[src/rtl/pipe_hazard_ctrl.sv]
// pipe_hazard_ctrl: sequencing controller for the five-stage R/I/J pipeline.
// Every cycle it decides whether IF advances, stalls or redirects, and which
// pipeline registers take a bubble.
// Hazards handled: load-use stalls, taken-branch redirects resolved in MEM,
// and multi-cycle instruction-fetch waits.
// A branch that resolves while a fetch is outstanding is buffered, and the
// redirect is issued when the fetch completes.
// A fetch that stays not-ready for too long parks the controller in a sticky
// error state.
// Optional feature: define PIPE_PERF_EN to build the stall and flush
// performance counters; otherwise both counter outputs are tied to zero.
module pipe_hazard_ctrl #(
    parameter int WAIT_W   = 8,
    parameter int WAIT_MAX = 200
) (
    input  logic        clk,
    input  logic        rst,
    input  logic        id_valid,
    input  logic [4:0]  id_rs,
    input  logic [4:0]  id_rt,
    input  logic        id_use_rs,
    input  logic        id_use_rt,
    input  logic        ex_mem_read,
    input  logic [4:0]  ex_wreg,
    input  logic        br_taken,
    input  logic [31:0] br_target,
    input  logic        imem_ready,
    output logic        if_stall,
    output logic        if_cond,
    output logic [31:0] if_condNPC,
    output logic        flush_id,
    output logic        flush_ex,
    output logic        flush_mem,
    output logic        id_hold,
    output logic        fetch_err,
    output logic [31:0] stall_cycles,
    output logic [31:0] flush_events
);

    localparam logic [1:0] ST_RUN  = 2'd0;
    localparam logic [1:0] ST_WAIT = 2'd1;
    localparam logic [1:0] ST_ERR  = 2'd2;

    localparam logic [WAIT_W-1:0] WAIT_LIM = WAIT_W'(WAIT_MAX);
    localparam logic [WAIT_W-1:0] WCNT_ONE = WAIT_W'(1);

    // True when the ID instruction reads the register a load in EX is about to write.
    function automatic logic load_use(
        input logic       v,
        input logic       mr,
        input logic [4:0] rs,
        input logic [4:0] rt,
        input logic [4:0] wreg,
        input logic       urs,
        input logic       urt
    );
        return v & mr & (wreg != 5'd0) &
               ((urs & (rs == wreg)) | (urt & (rt == wreg)));
    endfunction

    logic [1:0]        state_r, state_n;
    logic              pend_r, pend_n;
    logic [31:0]       pend_tgt_r, tgt_n;
    logic [WAIT_W-1:0] wcnt_r, wcnt_n;
    logic              fetch_err_r, err_n;

    logic              lu_s;
    logic              stall_s, cond_s, fid_s, fex_s, fmem_s, hold_s;
    logic [31:0]       npc_s;

    assign lu_s = load_use(id_valid, ex_mem_read, id_rs, id_rt, ex_wreg,
                           id_use_rs, id_use_rt);

    // Next-state and Mealy output decode; priority is branch > fetch wait > load-use.
    always_comb begin
        state_n = state_r;
        pend_n  = pend_r;
        tgt_n   = pend_tgt_r;
        wcnt_n  = wcnt_r;
        err_n   = fetch_err_r;
        stall_s = 1'b0;
        cond_s  = 1'b0;
        npc_s   = 32'd0;
        fid_s   = 1'b0;
        fex_s   = 1'b0;
        fmem_s  = 1'b0;
        hold_s  = 1'b0;
        case (state_r)
            ST_RUN: begin
                if (br_taken) begin
                    if (imem_ready) begin
                        cond_s = 1'b1;
                        npc_s  = br_target;
                    end else begin
                        // Fetch is outstanding: remember the target and redirect later.
                        stall_s = 1'b1;
                        pend_n  = 1'b1;
                        tgt_n   = br_target;
                        wcnt_n  = WCNT_ONE;
                        state_n = ST_WAIT;
                    end
                end else if (!imem_ready) begin
                    // The bubble in IF/ID also covers any load-use hazard this cycle.
                    stall_s = 1'b1;
                    fid_s   = 1'b1;
                    wcnt_n  = WCNT_ONE;
                    state_n = ST_WAIT;
                end else if (lu_s) begin
                    // The bubble in ID/EX clears the hazard, so this lasts one cycle.
                    stall_s = 1'b1;
                    hold_s  = 1'b1;
                    fex_s   = 1'b1;
                end else begin
                    stall_s = 1'b0;
                end
            end
            ST_WAIT: begin
                if (imem_ready) begin
                    state_n = ST_RUN;
                    pend_n  = 1'b0;
                    wcnt_n  = {WAIT_W{1'b0}};
                    if (br_taken) begin
                        cond_s = 1'b1;
                        npc_s  = br_target;
                        fid_s  = 1'b1;
                    end else if (pend_r) begin
                        // The IR that just arrived is wrong-path; drop it and redirect.
                        cond_s = 1'b1;
                        npc_s  = pend_tgt_r;
                        fid_s  = 1'b1;
                    end else begin
                        cond_s = 1'b0;
                    end
                end else begin
                    stall_s = 1'b1;
                    fid_s   = 1'b1;
                    if (br_taken) begin
                        // A newer branch overrides any older buffered target.
                        pend_n = 1'b1;
                        tgt_n  = br_target;
                    end else begin
                        pend_n = pend_r;
                    end
                    if (wcnt_r == WAIT_LIM) begin
                        state_n = ST_ERR;
                        err_n   = 1'b1;
                    end else begin
                        wcnt_n = wcnt_r + WCNT_ONE;
                    end
                end
            end
            ST_ERR: begin
                stall_s = 1'b1;
                fid_s   = 1'b1;
            end
            default: begin
                // An unreachable state encoding is treated as a fetch fault.
                stall_s = 1'b1;
                fid_s   = 1'b1;
                err_n   = 1'b1;
                state_n = ST_ERR;
            end
        endcase
        if (br_taken) begin
            fid_s  = 1'b1;
            fex_s  = 1'b1;
            fmem_s = 1'b1;
        end else begin
            fmem_s = 1'b0;
        end
    end

    // Controller state, pending-redirect buffer, wait counter and sticky error.
    always_ff @(posedge clk or posedge rst) begin
        if (rst) begin
            state_r     <= ST_RUN;
            pend_r      <= 1'b0;
            pend_tgt_r  <= 32'd0;
            wcnt_r      <= {WAIT_W{1'b0}};
            fetch_err_r <= 1'b0;
        end else begin
            state_r     <= state_n;
            pend_r      <= pend_n;
            pend_tgt_r  <= tgt_n;
            wcnt_r      <= wcnt_n;
            fetch_err_r <= err_n;
        end
    end

    // Combinational outputs are forced quiet while reset is held.
    assign if_stall   = stall_s & ~rst;
    assign if_cond    = cond_s & ~rst;
    assign if_condNPC = rst ? 32'd0 : npc_s;
    assign flush_id   = fid_s & ~rst;
    assign flush_ex   = fex_s & ~rst;
    assign flush_mem  = fmem_s & ~rst;
    assign id_hold    = hold_s & ~rst;
    assign fetch_err  = fetch_err_r;

`ifdef PIPE_PERF_EN
    logic [31:0] stall_cnt_r;
    logic [31:0] flush_cnt_r;

    // Saturating counts of stall cycles and of cycles with any flush.
    always_ff @(posedge clk or posedge rst) begin
        if (rst) begin
            stall_cnt_r <= 32'd0;
            flush_cnt_r <= 32'd0;
        end else begin
            if (if_stall && (stall_cnt_r != 32'hFFFF_FFFF)) begin
                stall_cnt_r <= stall_cnt_r + 32'd1;
            end else begin
                stall_cnt_r <= stall_cnt_r;
            end
            if ((flush_id || flush_ex || flush_mem) && (flush_cnt_r != 32'hFFFF_FFFF)) begin
                flush_cnt_r <= flush_cnt_r + 32'd1;
            end else begin
                flush_cnt_r <= flush_cnt_r;
            end
        end
    end

    assign stall_cycles = stall_cnt_r;
    assign flush_events = flush_cnt_r;
`else
    assign stall_cycles = 32'd0;
    assign flush_events = 32'd0;
`endif

endmodule

[config.mk]
export PLATFORM = ihp-sg13g2
export DESIGN_NAME = pipe_hazard_ctrl
export DESIGN_NICKNAME = d
export VERILOG_FILES = /design/src/rtl/pipe_hazard_ctrl.sv
export SDC_FILE = /design/constraint.sdc
export NUM_CORES = 1
export LEC_CHECK = 0
export BUFFER_PORTS_ARGS = -buffer_cell sg13g2_buf_2
export CELL_PAD_IN_SITES_DETAIL_PLACEMENT = 1
export CELL_PAD_IN_SITES_GLOBAL_PLACEMENT = 2
export CORE_UTILIZATION = 30
export CTS_BUF_LIST = sg13g2_buf_4
export CTS_CLUSTER_DIAMETER = 80
export CTS_CLUSTER_SIZE = 5
export DETAILED_ROUTE_END_ITERATION = 10
export PLACE_DENSITY_LB_ADDON = 0.05
export SYNTH_ARGS = -nofsm -noshare
export SYNTH_HDL_FRONTEND = slang
export SYNTH_SLANG_ARGS = --single-unit
[constraint.sdc]
create_clock -name clk -period 2.6 [get_ports clk]
set_input_delay 0.13 -clock clk [delete_from_list [all_inputs] [get_ports clk]]
set_output_delay 0.13 -clock clk [all_outputs]
set_load 0.02 [all_outputs]
Word-level counts from Yosys, hierarchy flattened
Cells that the tools add are included.

Flip-flop bits (word level): 44. Word-level logic and storage cells: 91.

Bitwise gates (word level): 15. Reductions and logical operators: 9. Muxes and demuxes: 48. Equality and inequality tests: 13. $add $sub $neg: 1.

Operators by type and width (count): two-way mux 32 bit (10); case mux 32 bit (2 select lines) (2); two-way mux 8 bit (3); two-way mux 1 bit (23); case mux 8 bit (2 select lines) (1); bitwise AND 1 bit (11); == test 5 bit (2); inequality test 2 bit (second input constant) (5); case mux 1 bit (2 select lines) (5); inequality test 3 bit (second input constant) (3); AND reduction 3 bit (3); adder 8 x 1 -> 8 bit (second input constant) (1); == test 8 bit (second input constant) (1); two-way mux 2 bit (3); case mux 2 bit (3 select lines) (1); AND reduction 5 bit (1); nonzero test 5 bit (1); AND reduction 4 bit (1); NOT 1 bit (3); == test 2 x 1 -> 1 bit (second input constant) (1); == test 2 bit (second input constant) (1); logical NOT 2 bit (1); nonzero test 2 bit (1); OR reduction 2 bit (1); bitwise OR 1 bit (1).

Logic depth before layout (Yosys ltp)
Gate-level depths: netlist of run 1.

Depth after elaboration: 9. Depth in mapped cells: 7. Mapped depth without buffers: 5.

Worst setup path before layout of run 1
OpenSTA, ideal clock, no wires.

Kind: input -> output. From: input port rst. To: output port if_stall. Buffers on the path: 0. Setup slack: 879 ps. Required time: 2470 ps. Cell stages on the path: 5. Arrival: 1591 ps. Cell sequence: inv_1 nand2_2 or4_1 nor3_2 or2_1.

Cells in the longest elaborated chain, start to end: 2.

RTL lines: from (decl) (RTL line 17) `input logic rst,`; NOT 1 bit (RTL line 191) `assign if_stall = stall_s & ~rst;`; bitwise AND 1 bit (RTL line 191); to (decl) (RTL line 28) `output logic if_stall,`.

No other way between the ends.

Worst setup path in the final report of run 1
From: register state_r[1]. To: output port if_condNPC[25].

Cells in the longest elaborated chain, start to end: 3. Elaborated cells between the ends (all ways): 4.

RTL lines: from (decl) (RTL line 61) `logic [1:0] state_r, state_n;`; from (signal assigned) (RTL line 182) `state_r <= state_n;`; == test 2 x 1 -> 1 bit or logical NOT 2 bit (tied branches) (RTL line 88) `case (state_r)`; case mux 32 bit (2 select lines) * (RTL line 88); two-way mux 32 bit * (RTL line 193) `assign if_condNPC = rst ? 32'd0 : npc_s;`; to (decl) (RTL line 30) `output logic [31:0] if_condNPC,`.

Every way passes the cells marked *; elsewhere a longest branch is shown, timed or not.

==> flow_summary.yaml, run 1 <==
sta:
  final_min_period_over_clock_period_pct: 64.2
  fin_tns_setup_ps: 0
  worst_clock_skew_ps: 3.96
  final-hold-violation-count: 0
  max_fanout_violation_count: 0
  timing_worst_slew_pin_value_ps: 255
  fmax_mhz: 599
  final-setup-viol-count: 0
  report.final.slew_viol_count: 0
  rsz_0062_raised_after_global_routing: "no"
  final.min_clock_period_ps: 1670
  worst_slew_margin_rel_pct: 89.8
cells_and_area:
  layout-drive-gt1-share_pct: 25.4
  layout.core_utilization_pct: 37.2
  insertedDiodeCount: 0
  num-fill-cells: 1165
  mostFrequentLayoutCells: "sg13g2_buf_2, sg13g2_tielo, sg13g2_dfrbpq_1"
  num-nets-final: 478
  areaGrowthSynthToFinish_pct: 21.3
  mostFrequentLayoutCell: "sg13g2_buf_2"
  post-route-cell-area_um2: 5860
global_routing:
  grt_first_pass_wirelength_mm: 18.3
  number_of_antenna_violations_at_the_first_check_in_global_routing: 0
  first_global_vias: 2640
  grt_util_all_layers_pct: 6.16
  grt_start_max_net_pins: 9
  globalRoute.totalOverflow: 0
synthesis:
  synth_cells: 310
  synth_sequential_area_ratio_pct: 44.6
  postSynthRegisterBits: 44
  post_synth.cell_area_avg_um2: 15.6
  synthDistinctLibCells: 31
  netlist_area_um2: 4830
  synth.yosys.warnings: 1
floorplanning:
  placement_rows: 33
  initial_core_util_pct: 30.7
  die_w_um: 162
  core_area_um2: 15700
  die_ar_um2: 26200
  floorplan.die.height_um: 162
  top_level_ports: 158
  floorplan.tapcells: 0
outcome:
  outcome: "finished clean"
placed_design:
  port_buffers: 93
  place.detailed.hpwl_mm: 10.1
  dpl-instance-area_um2: 5710
  routability_congestion_estimate_from_global_placement: 0.582
setup_path:
  crit_path_start_kind: "flip-flop"
  required_time_of_the_worst_setup_path_ps: 2470
  timing.reg2reg.setup_slack_ps: 1210
  ff2ff_path_depth: 5
  crit_path_start: "state_r[1]$_DFFE_PP0P_"
  crit_type: "flip-flop to primary output"
  timing.critical_path.arrival_ps: 1540
  critical_path.reg2reg.startpoint: "state_r[1]$_DFFE_PP0P_"
  setup.worst_path.end_class: "primary output"
  r2r-end: "pend_tgt_r[21]$_DFFE_PP0P_"
  crit_fanout: 8
power:
  p_leak_uw: 0.603
  power.density_nw_per_um2: 231
  clkPwrFrac_pct: 21.4
  p_seq_share_pct: 68.8
  total_switching_power_uw: 248
  irDropWorstVdd_uv: 2660
  p_comb_share_pct: 9.8
  sw_frac_of_total_pct: 18.3
  cell_internal_pwr_uw: 1110
min_path:
  whs_endpoint: "pend_tgt_r[9]$_DFFE_PP0P_"
  min_delay_path_depth: 2
  worstHoldStart: "br_target[9]"
  min_path_type: "input pin to flip-flop"
detailed_routing:
  drt_first_pass_iters: 6
  detail_route.wl_per_cell_um: 28.6
  via_per_inst: 5.24
  route.final.wire_length_mm: 12.2
  detailedRoute.firstIterationViolations: 69
  via_count: 2227
  drtAntennaViolNets: 0
  post_detailed_route_drc_marker_count: 0
clock_tree:
  clk-insertion-delay-late_ps: 230
  cts_tree: "built"
  cts_buffers: 9
  cts.repair_timing.setup_buffer_count: 0
  ctsHtreeMaxLevel: 3
  clk_path_buf_depth: 2
  cts.sinks: 44
  ctsResizeCount: 0
  clockRootBuffer: "sg13g2_buf_4"
  clkTransAtPathRegs_ps: 50
  ctsHoldBuffers: 0
flow_run:
  cap_viol_max_count: 0
[worst max-delay path: stages, from the launching register on]
cell             delay [ps]
sg13g2_dfrbpq_1         240
sg13g2_buf_1            200
sg13g2_nor2b_2           80
sg13g2_nand2_2           60
sg13g2_buf_1            160
sg13g2_buf_1            200
sg13g2_buf_1            190
sg13g2_nor2_1            70
sg13g2_buf_2            100
[per-layer routing]
layer | track usage, % | share of wire (%) | wire [um]
Metal5 | 0 | 0 | 0
Metal4 | 0 | 0.39 | 48
Metal3 | 10.8 | 49 | 5920
Metal2 | 14.2 | 51 | 6200
[stage by stage]
step	total power, uW	hold WS (ps)	cells	setup slack, ps
floorplan	1040	211	373	879
global placement	1070	276	412	1080
detailed placement	1070	279	412	1090
CTS	1360	84.3	425	923
global route	1410	67.4	425	763
finish	1350	96.9	425	932
[cell type report]
| cell class | count | area [um2] | share of cell area (%) |
|---|---|---|---|
| Clock buffer | 9 | 131 | 2.23 |
| Clock inverter | 4 | 21.8 | 0.371 |
| Inverter | 7 | 38.1 | 0.650 |
| Multi-Input combinational cell | 177 | 2010 | 34.3 |
| Sequential cell | 44 | 2160 | 36.8 |
| Tie cell | 64 | 464 | 7.92 |
| Timing Repair Buffer | 120 | 1040 | 17.8 |
[cells in the mapped netlist, drive strengths merged]
cell type | number | share of area (%)
nand3 | 2 | 0.38
or4 | 1 | 0.30
nand2b | 1 | 0.19
and4 | 1 | 0.30
a21oi | 6 | 1.1
o21ai | 8 | 1.5
nor4 | 4 | 1.1
mux2 | 33 | 12
inv | 7 | 0.79
nand4 | 3 | 0.68
a21o | 2 | 0.53
nor2 | 43 | 6.5
dfrbpq | 44 | 45
a22oi | 37 | 8.3
or2 | 5 | 0.94
buf | 81 | 13
xnor2 | 2 | 0.60
xor2 | 10 | 3.0
and3 | 1 | 0.26
and2 | 2 | 0.38
tielo | 1 | 0.15
nor3 | 5 | 1.1
nor2b | 4 | 0.83
nand2 | 7 | 1.1
[power groups by stage]
stage	combinational, uW	clock (uW)	sequential, uW
4_1_cts	130	300	932
3_3_place_gp	129	0	944
3_5_place_dp	129	0	944
6_report	133	290	932
2_1_floorplan	97.7	0	944
5_1_grt	147	329	932
[logic make-up (layout without fill, tap and decap cells)]
group	Yosys count	after routing	synth area share, %
buf+inv	88	140	13.7
other cells	1	64	0.150
flops	44	44	44.6
compound gates	53	53	11.5
mux	33	33	12.4
simple gates	79	79	14.1
xor+xnor	12	12	3.60
[how the worst max path moves through the flow]
stage,endpoint,slack [ps]
after global placement,if_condNPC[30],1080
after CTS,if_condNPC[25],920
after detailed placement,if_condNPC[30],1090
after floorplan,if_stall,880
final,if_condNPC[25],930
after global routing,if_condNPC[29],760
[state kept, by name, indices dropped and copies added (netlist names)]
| name | count |
|---|---|
| pend_tgt_r | 32 |
| wcnt_r | 8 |
| state_r | 2 |
| fetch_err | 1 |
| pend_r | 1 |
(Power assumes the default switching activity.)
==> run 2, diff against run 1 <==
--- a/config.mk
+++ b/config.mk
@@ -8,7 +8,7 @@
 export BUFFER_PORTS_ARGS = -buffer_cell sg13g2_buf_2
 export CELL_PAD_IN_SITES_DETAIL_PLACEMENT = 1
 export CELL_PAD_IN_SITES_GLOBAL_PLACEMENT = 2
-export CORE_UTILIZATION = 30
+export CORE_UTILIZATION = 25
 export CTS_BUF_LIST = sg13g2_buf_4
 export CTS_CLUSTER_DIAMETER = 80
 export CTS_CLUSTER_SIZE = 5
==> constraint.sdc (replaced) <==
create_clock -name clk -period 1.5 [get_ports clk]
set_input_delay 0.075 -clock clk [delete_from_list [all_inputs] [get_ports clk]]
set_output_delay 0.075 -clock clk [all_outputs]
set_load 0.02 [all_outputs]
==> flow_summary.yaml, run 2 (synthesized netlist as in run 1, its figures left out) <==
sta:
  final-setup-viol-count: 0
  final-hold-violation-count: 0
  rsz_0062_raised_after_global_routing: "no"
  worst_clock_skew_ps: 3.81
  final.min_clock_period_ps: 1340
  timing_worst_slew_pin_value_ps: 242
  max_fanout_violation_count: 0
  setup_ws_ps: 157
  final_min_period_over_clock_period_pct: 89.5
  fmax_mhz: 745
  report.final.slew_viol_count: 0
  worst_slew_margin_rel_pct: 90.3
  fin_tns_setup_ps: 0
setup_path:
  crit_type: "flip-flop to primary output"
  required_time_of_the_worst_setup_path_ps: 1420
  cp_common_cell: "sg13g2_buf_2"
  cp_slowest_stage_delay_ps: 220
  crit_fanout: 8
  critPathSlowestCell: "sg13g2_dfrbpq_2"
  timing.critical_path.arrival_ps: 1270
  critical_path.top_delay_family: "buffers and inverters"
  cp_num_buf_inv: 4
  crit_path_start: "state_r[1]$_DFFE_PP0P_"
  critical_path.reg2reg.startpoint: "state_r[1]$_DFFE_PP0P_"
  path_cells: "nor2b_2 > nand2_2 > buf_2 > buf_1 > buf_2 > nor2_1 > buf_2"
  setup.worst_path.end_class: "primary output"
  crit_path_start_kind: "flip-flop"
global_routing:
  grt_util_all_layers_pct: 5.75
  grt_first_pass_wirelength_mm: 19.3
  number_of_antenna_violations_at_the_first_check_in_global_routing: 0
  first_global_vias: 2646
  globalRoute.totalOverflow: 0
  grt_start_max_net_pins: 9
min_path:
  worstHoldStart: "imem_ready"
  min_path_type: "input pin to flip-flop"
clock_tree:
  cts_buffers: 9
  clk_path_buf_depth: 2
  cts_tree: "built"
  cts.sinks: 44
  clkTransAtPathRegs_ps: 50
  clk-insertion-delay-late_ps: 230
  clockRootBuffer: "sg13g2_buf_4"
  ctsHtreeMaxLevel: 3
  ctsHoldBuffers: 0
power:
  total_switching_power_uw: 442
  p_leak_uw: 0.805
  post-layout-total-power_uw: 2360
  cell_internal_pwr_uw: 1920
  clkPwrFrac_pct: 21.8
  p_comb_share_pct: 9.8
  irDropWorstVdd_uv: 4920
  p_seq_share_pct: 68.4
  power.density_nw_per_um2: 400
  sw_frac_of_total_pct: 18.7
floorplanning:
  core_area_um2: 18900
  floorplan.die.height_um: 174
  die_w_um: 174
  placement_rows: 36
  initial_core_util_pct: 25.6
  floorplan.tapcells: 0
  die_ar_um2: 30300
  top_level_ports: 158
cells_and_area:
  stdcell_count: 429
  layout-drive-gt1-share_pct: 25.9
  largest_register_ffs: 32
  num-fill-cells: 1390
  mostFrequentLayoutCells: "sg13g2_buf_2, sg13g2_tielo, sg13g2_dfrbpq_1"
  num-nets-final: 482
  largest_register: "pend_tgt_r"
  mostFrequentLayoutCell: "sg13g2_buf_2"
  insertedDiodeCount: 0
  largestRegisters: "pend_tgt_r x32, wcnt_r x8, state_r x2"
  areaGrowthSynthToFinish_pct: 22.0
placed_design:
  port_buffers: 93
  routability_congestion_estimate_from_global_placement: 0.572
  placed_cells: 411
  post-place-ws_ps: 290
  place.detailed.hpwl_mm: 10.7
detailed_routing:
  drt_first_pass_iters: 4
  route.final.wire_length_mm: 13.1
  detail_route.wl_per_cell_um: 30.4
  post_detailed_route_drc_marker_count: 0
  drtAntennaViolNets: 0
  via_per_inst: 5.29
  via_count: 2270
  detailedRoute.firstIterationViolations: 85
flow_run:
  cap_viol_max_count: 0
outcome:
  outcome: "finished clean"
-- run 2: cell types whose count changed in the layout (fill, tap and decap cells not counted) --
| cell | before | now |
|---|---|---|
| sg13g2_buf_2 | 94 | 95 |
| sg13g2_inv_2 | 0 | 1 |
| sg13g2_inv_1 | 11 | 10 |
| sg13g2_dfrbpq_1 | 44 | 43 |
| sg13g2_dfrbpq_2 | 0 | 1 |
| sg13g2_buf_1 | 26 | 29 |
-- run 2: path summary, 6_finish.rpt --
kind	slack, ps	depth (start not counted)	to
min reg2reg	300	1	fetch_err$_DFFE_PP0P_
min	40	2	pend_r$_DFFE_PP0P_
max	160	7	if_condNPC[0]
max in group asynchronous	820	4	pend_tgt_r[22]$_DFFE_PP0P_
min in group asynchronous	130	2	pend_r$_DFFE_PP0P_
max reg2reg	350	4	pend_tgt_r[21]$_DFFE_PP0P_
-- run 2: final cells by class --
cell class	count	area (um2)	area share, %
Timing Repair Buffer	124	1070	18.2
Tie cell	64	464	7.88
Multi-Input combinational cell	177	2010	34.1
Sequential cell	44	2160	36.6
Inverter	7	39.9	0.677
Clock buffer	9	131	2.22
Clock inverter	4	21.8	0.369
-- run 2: power by group through the flow --
stage	registers, uW	logic [uW]	clock network (uW)
final	1620	232	514
after detailed placement	1640	225	0
after global routing	1610	256	584
after global placement	1640	227	0
after floorplan	1630	169	0
after CTS	1610	227	538
-- run 2: metal layers --
metal / wire, um / GRT usage (%) / vias up
Metal5: 0 / 0 / -
Metal1: - / - / 1210
Metal2: 6650 / 13.4 / 1057
Metal4: 5 / 0 / 0
Metal3: 6400 / 9.92 / 3
-- run 2: repair_timing --
item                                   in CTS  in global routing
resized for setup                           0                  3
setup buffers                               0                  5
setup endpoints to repair                   0                  8
endpoints found under the hold margin       0                  0
-- run 2: through the flow --
step                cell area [um2]  utilization, %  hold WS (ps)
finish                         5900            31.2          36.8
floorplan                      5290               -           156
global placement               5700            30.2           277
detailed placement             5700            30.2           278
CTS                            5860            31.0          23.7
global route                   5900            31.2          8.13
-- run 2: worst register-to-register path, stage delays in order, from the launching register on --
cell             delay [ps]
sg13g2_dfrbpq_2         230
sg13g2_or2_1            120
sg13g2_or2_1            190
sg13g2_buf_1            270
sg13g2_mux2_1           220
==> run 3, diff against run 2 <==
==> constraint.sdc (replaced) <==
create_clock -name clk -period 1.5 [get_ports clk]
set_input_delay 0.15 -clock clk [delete_from_list [all_inputs] [get_ports clk]]
set_output_delay 0.15 -clock clk [all_outputs]
set_load 0.02 [all_outputs]
==> flow_summary.yaml, run 3 (synthesized netlist as in run 1, its figures left out) <==
floorplanning:
  top_level_ports: 158
  placement_rows: 36
  die_ar_um2: 30300
  initial_core_util_pct: 25.6
  floorplan.tapcells: 0
  floorplan.die.height_um: 174
  core_area_um2: 18900
  die_w_um: 174
placed_design:
  port_buffers: 93
  dpl-instance-area_um2: 5720
  place.detailed.hpwl_mm: 10.9
  routability_congestion_estimate_from_global_placement: 0.586
sta:
  final-setup-viol-count: 0
  report.final.slew_viol_count: 0
  rsz_0062_raised_after_global_routing: "no"
  max_fanout_violation_count: 0
  fmax_mhz: 740
  final-hold-violation-count: 0
  final.min_clock_period_ps: 1350
  fin_tns_setup_ps: 0
  worst_clock_skew_ps: 7.90
  timing_worst_slew_pin_value_ps: 257
  final_min_period_over_clock_period_pct: 90.0
  worst_slew_margin_rel_pct: 89.8
cells_and_area:
  areaGrowthSynthToFinish_pct: 21.5
  num-nets-final: 479
  mostFrequentLayoutCells: "sg13g2_buf_2, sg13g2_tielo, sg13g2_dfrbpq_1"
  largest_register_ffs: 32
  largestRegisters: "pend_tgt_r x32, wcnt_r x8, state_r x2"
  multiInputGateArea_um2: 2010
  layout-drive-gt1-share_pct: 26.1
  area.sequential_um2: 2160
  num-fill-cells: 1422
  post-route-cell-area_um2: 5880
  mostFrequentLayoutCell: "sg13g2_buf_2"
  insertedDiodeCount: 0
  largest_register: "pend_tgt_r"
power:
  p_leak_uw: 0.796
  irDropWorstVdd_uv: 5120
  power.density_nw_per_um2: 401
setup_path:
  ff2ff_path_depth: 4
  timing.critical_path.arrival_ps: 1200
  crit_type: "flip-flop to primary output"
  cp_slowest_stage_delay_ps: 220
  crit_fanout: 8
  cp_common_cell: "sg13g2_buf_2"
  r2r-end: "pend_tgt_r[25]$_DFFE_PP0P_"
  setup.worst_path.end_class: "primary output"
  path_cells: "and3_1 > buf_2 > buf_1 > a22oi_1 > nor2_1 > buf_2"
  timing.reg2reg.setup_slack_ps: 350
  crit_path_start_kind: "flip-flop"
  critPathSlowestCell: "sg13g2_dfrbpq_2"
  critical_path.reg2reg.startpoint: "state_r[1]$_DFFE_PP0P_"
  required_time_of_the_worst_setup_path_ps: 1350
clock_tree:
  clockRootBuffer: "sg13g2_buf_4"
  clk-insertion-delay-late_ps: 230
  ctsHtreeMaxLevel: 3
  ctsResizeCount: 0
  cts_tree: "built"
  clk_path_buf_depth: 2
  clkTransAtPathRegs_ps: 40
  ctsHoldBuffers: 0
  cts.repair_timing.setup_buffer_count: 0
  cts_buffers: 9
  cts.sinks: 44
detailed_routing:
  via_count: 2233
  route.final.wire_length_mm: 13.0
  via_per_inst: 5.24
  drtAntennaViolNets: 0
  detailedRoute.firstIterationViolations: 81
  post_detailed_route_drc_marker_count: 0
  detail_route.wl_per_cell_um: 30.6
  drt_first_pass_iters: 3
min_path:
  min_delay_path_depth: 2
  min_path_type: "input pin to flip-flop"
  whs_endpoint: "pend_r$_DFFE_PP0P_"
  worstHoldStart: "imem_ready"
flow_run:
  cap_viol_max_count: 0
global_routing:
  number_of_antenna_violations_at_the_first_check_in_global_routing: 0
  globalRoute.totalOverflow: 0
  grt_util_all_layers_pct: 5.69
  first_global_vias: 2642
  grt_start_max_net_pins: 9
  grt_first_pass_wirelength_mm: 19.1
outcome:
  outcome: "finished clean"
-- run 3: changes by cell type in the layout (fill, tap and decap cells not counted), sizes merged --
cell  before  now
buf      133  130
-- run 3: how the worst max path moves through the flow --
stage                                      endpoint  slack, ps  cells past startpoint                    from
after global routing                  if_condNPC[0]         10                      6  state_r[0]$_DFFE_PP0P_
final                                if_condNPC[22]        150                      6  state_r[0]$_DFFE_PP0P_
after CTS                            if_condNPC[22]         60                      6  state_r[0]$_DFFE_PP0P_
after detailed placement             if_condNPC[22]        270                      8                br_taken
after global placement    pend_tgt_r[3]$_DFFE_PP0P_        310                      5              imem_ready
after floorplan                            if_stall        130                      5                     rst
-- run 3: area by class of cell --
type / instances / area share, %
Inverter: 7 / 0.679
Timing Repair Buffer: 121 / 17.9
Tie cell: 64 / 7.91
Clock buffer: 9 / 2.22
Sequential cell: 44 / 36.7
Clock inverter: 4 / 0.371
Multi-Input combinational cell: 177 / 34.2
-- run 3: critical path, delay by kind of cell (launching register included) --
| family | cells | cell delay (ps) |
|---|---|---|
| compound gates | 1 | 90 |
| buf+inv | 3 | 430 |
| flops | 1 | 220 |
| simple gates | 2 | 250 |
-- run 3: power breakdown --
group / internal, uW / switching, uW / total [uW]
Sequential: 1610 / 10.2 / 1620
Clock: 229 / 280 / 510
Combinational: 83.2 / 150 / 233
-- run 3: metrics by stage --
step | power (uW) | hold WS [ps] | util (%) | std cells | setup slack, ps
6_report | 2360 | 116 | 31.1 | 426 | 150
5_1_grt | 2450 | 85.0 | 31.1 | 426 | 13.0
4_1_cts | 2380 | 98.0 | 31.1 | 426 | 63.9
3_5_place_dp | 1860 | 280 | 30.3 | 413 | 269
3_3_place_gp | 1860 | 273 | 30.3 | 413 | 309
2_1_floorplan | 1800 | 231 | - | 373 | 127
-- run 3: per-layer routing --
metal | part of all wire, % | GRT usage [%] | wire (um)
Metal5 | 0 | 0 | 0
Metal2 | 51 | 13.1 | 6690
Metal3 | 49 | 9.95 | 6320
Metal4 | 0.077 | 0 | 10
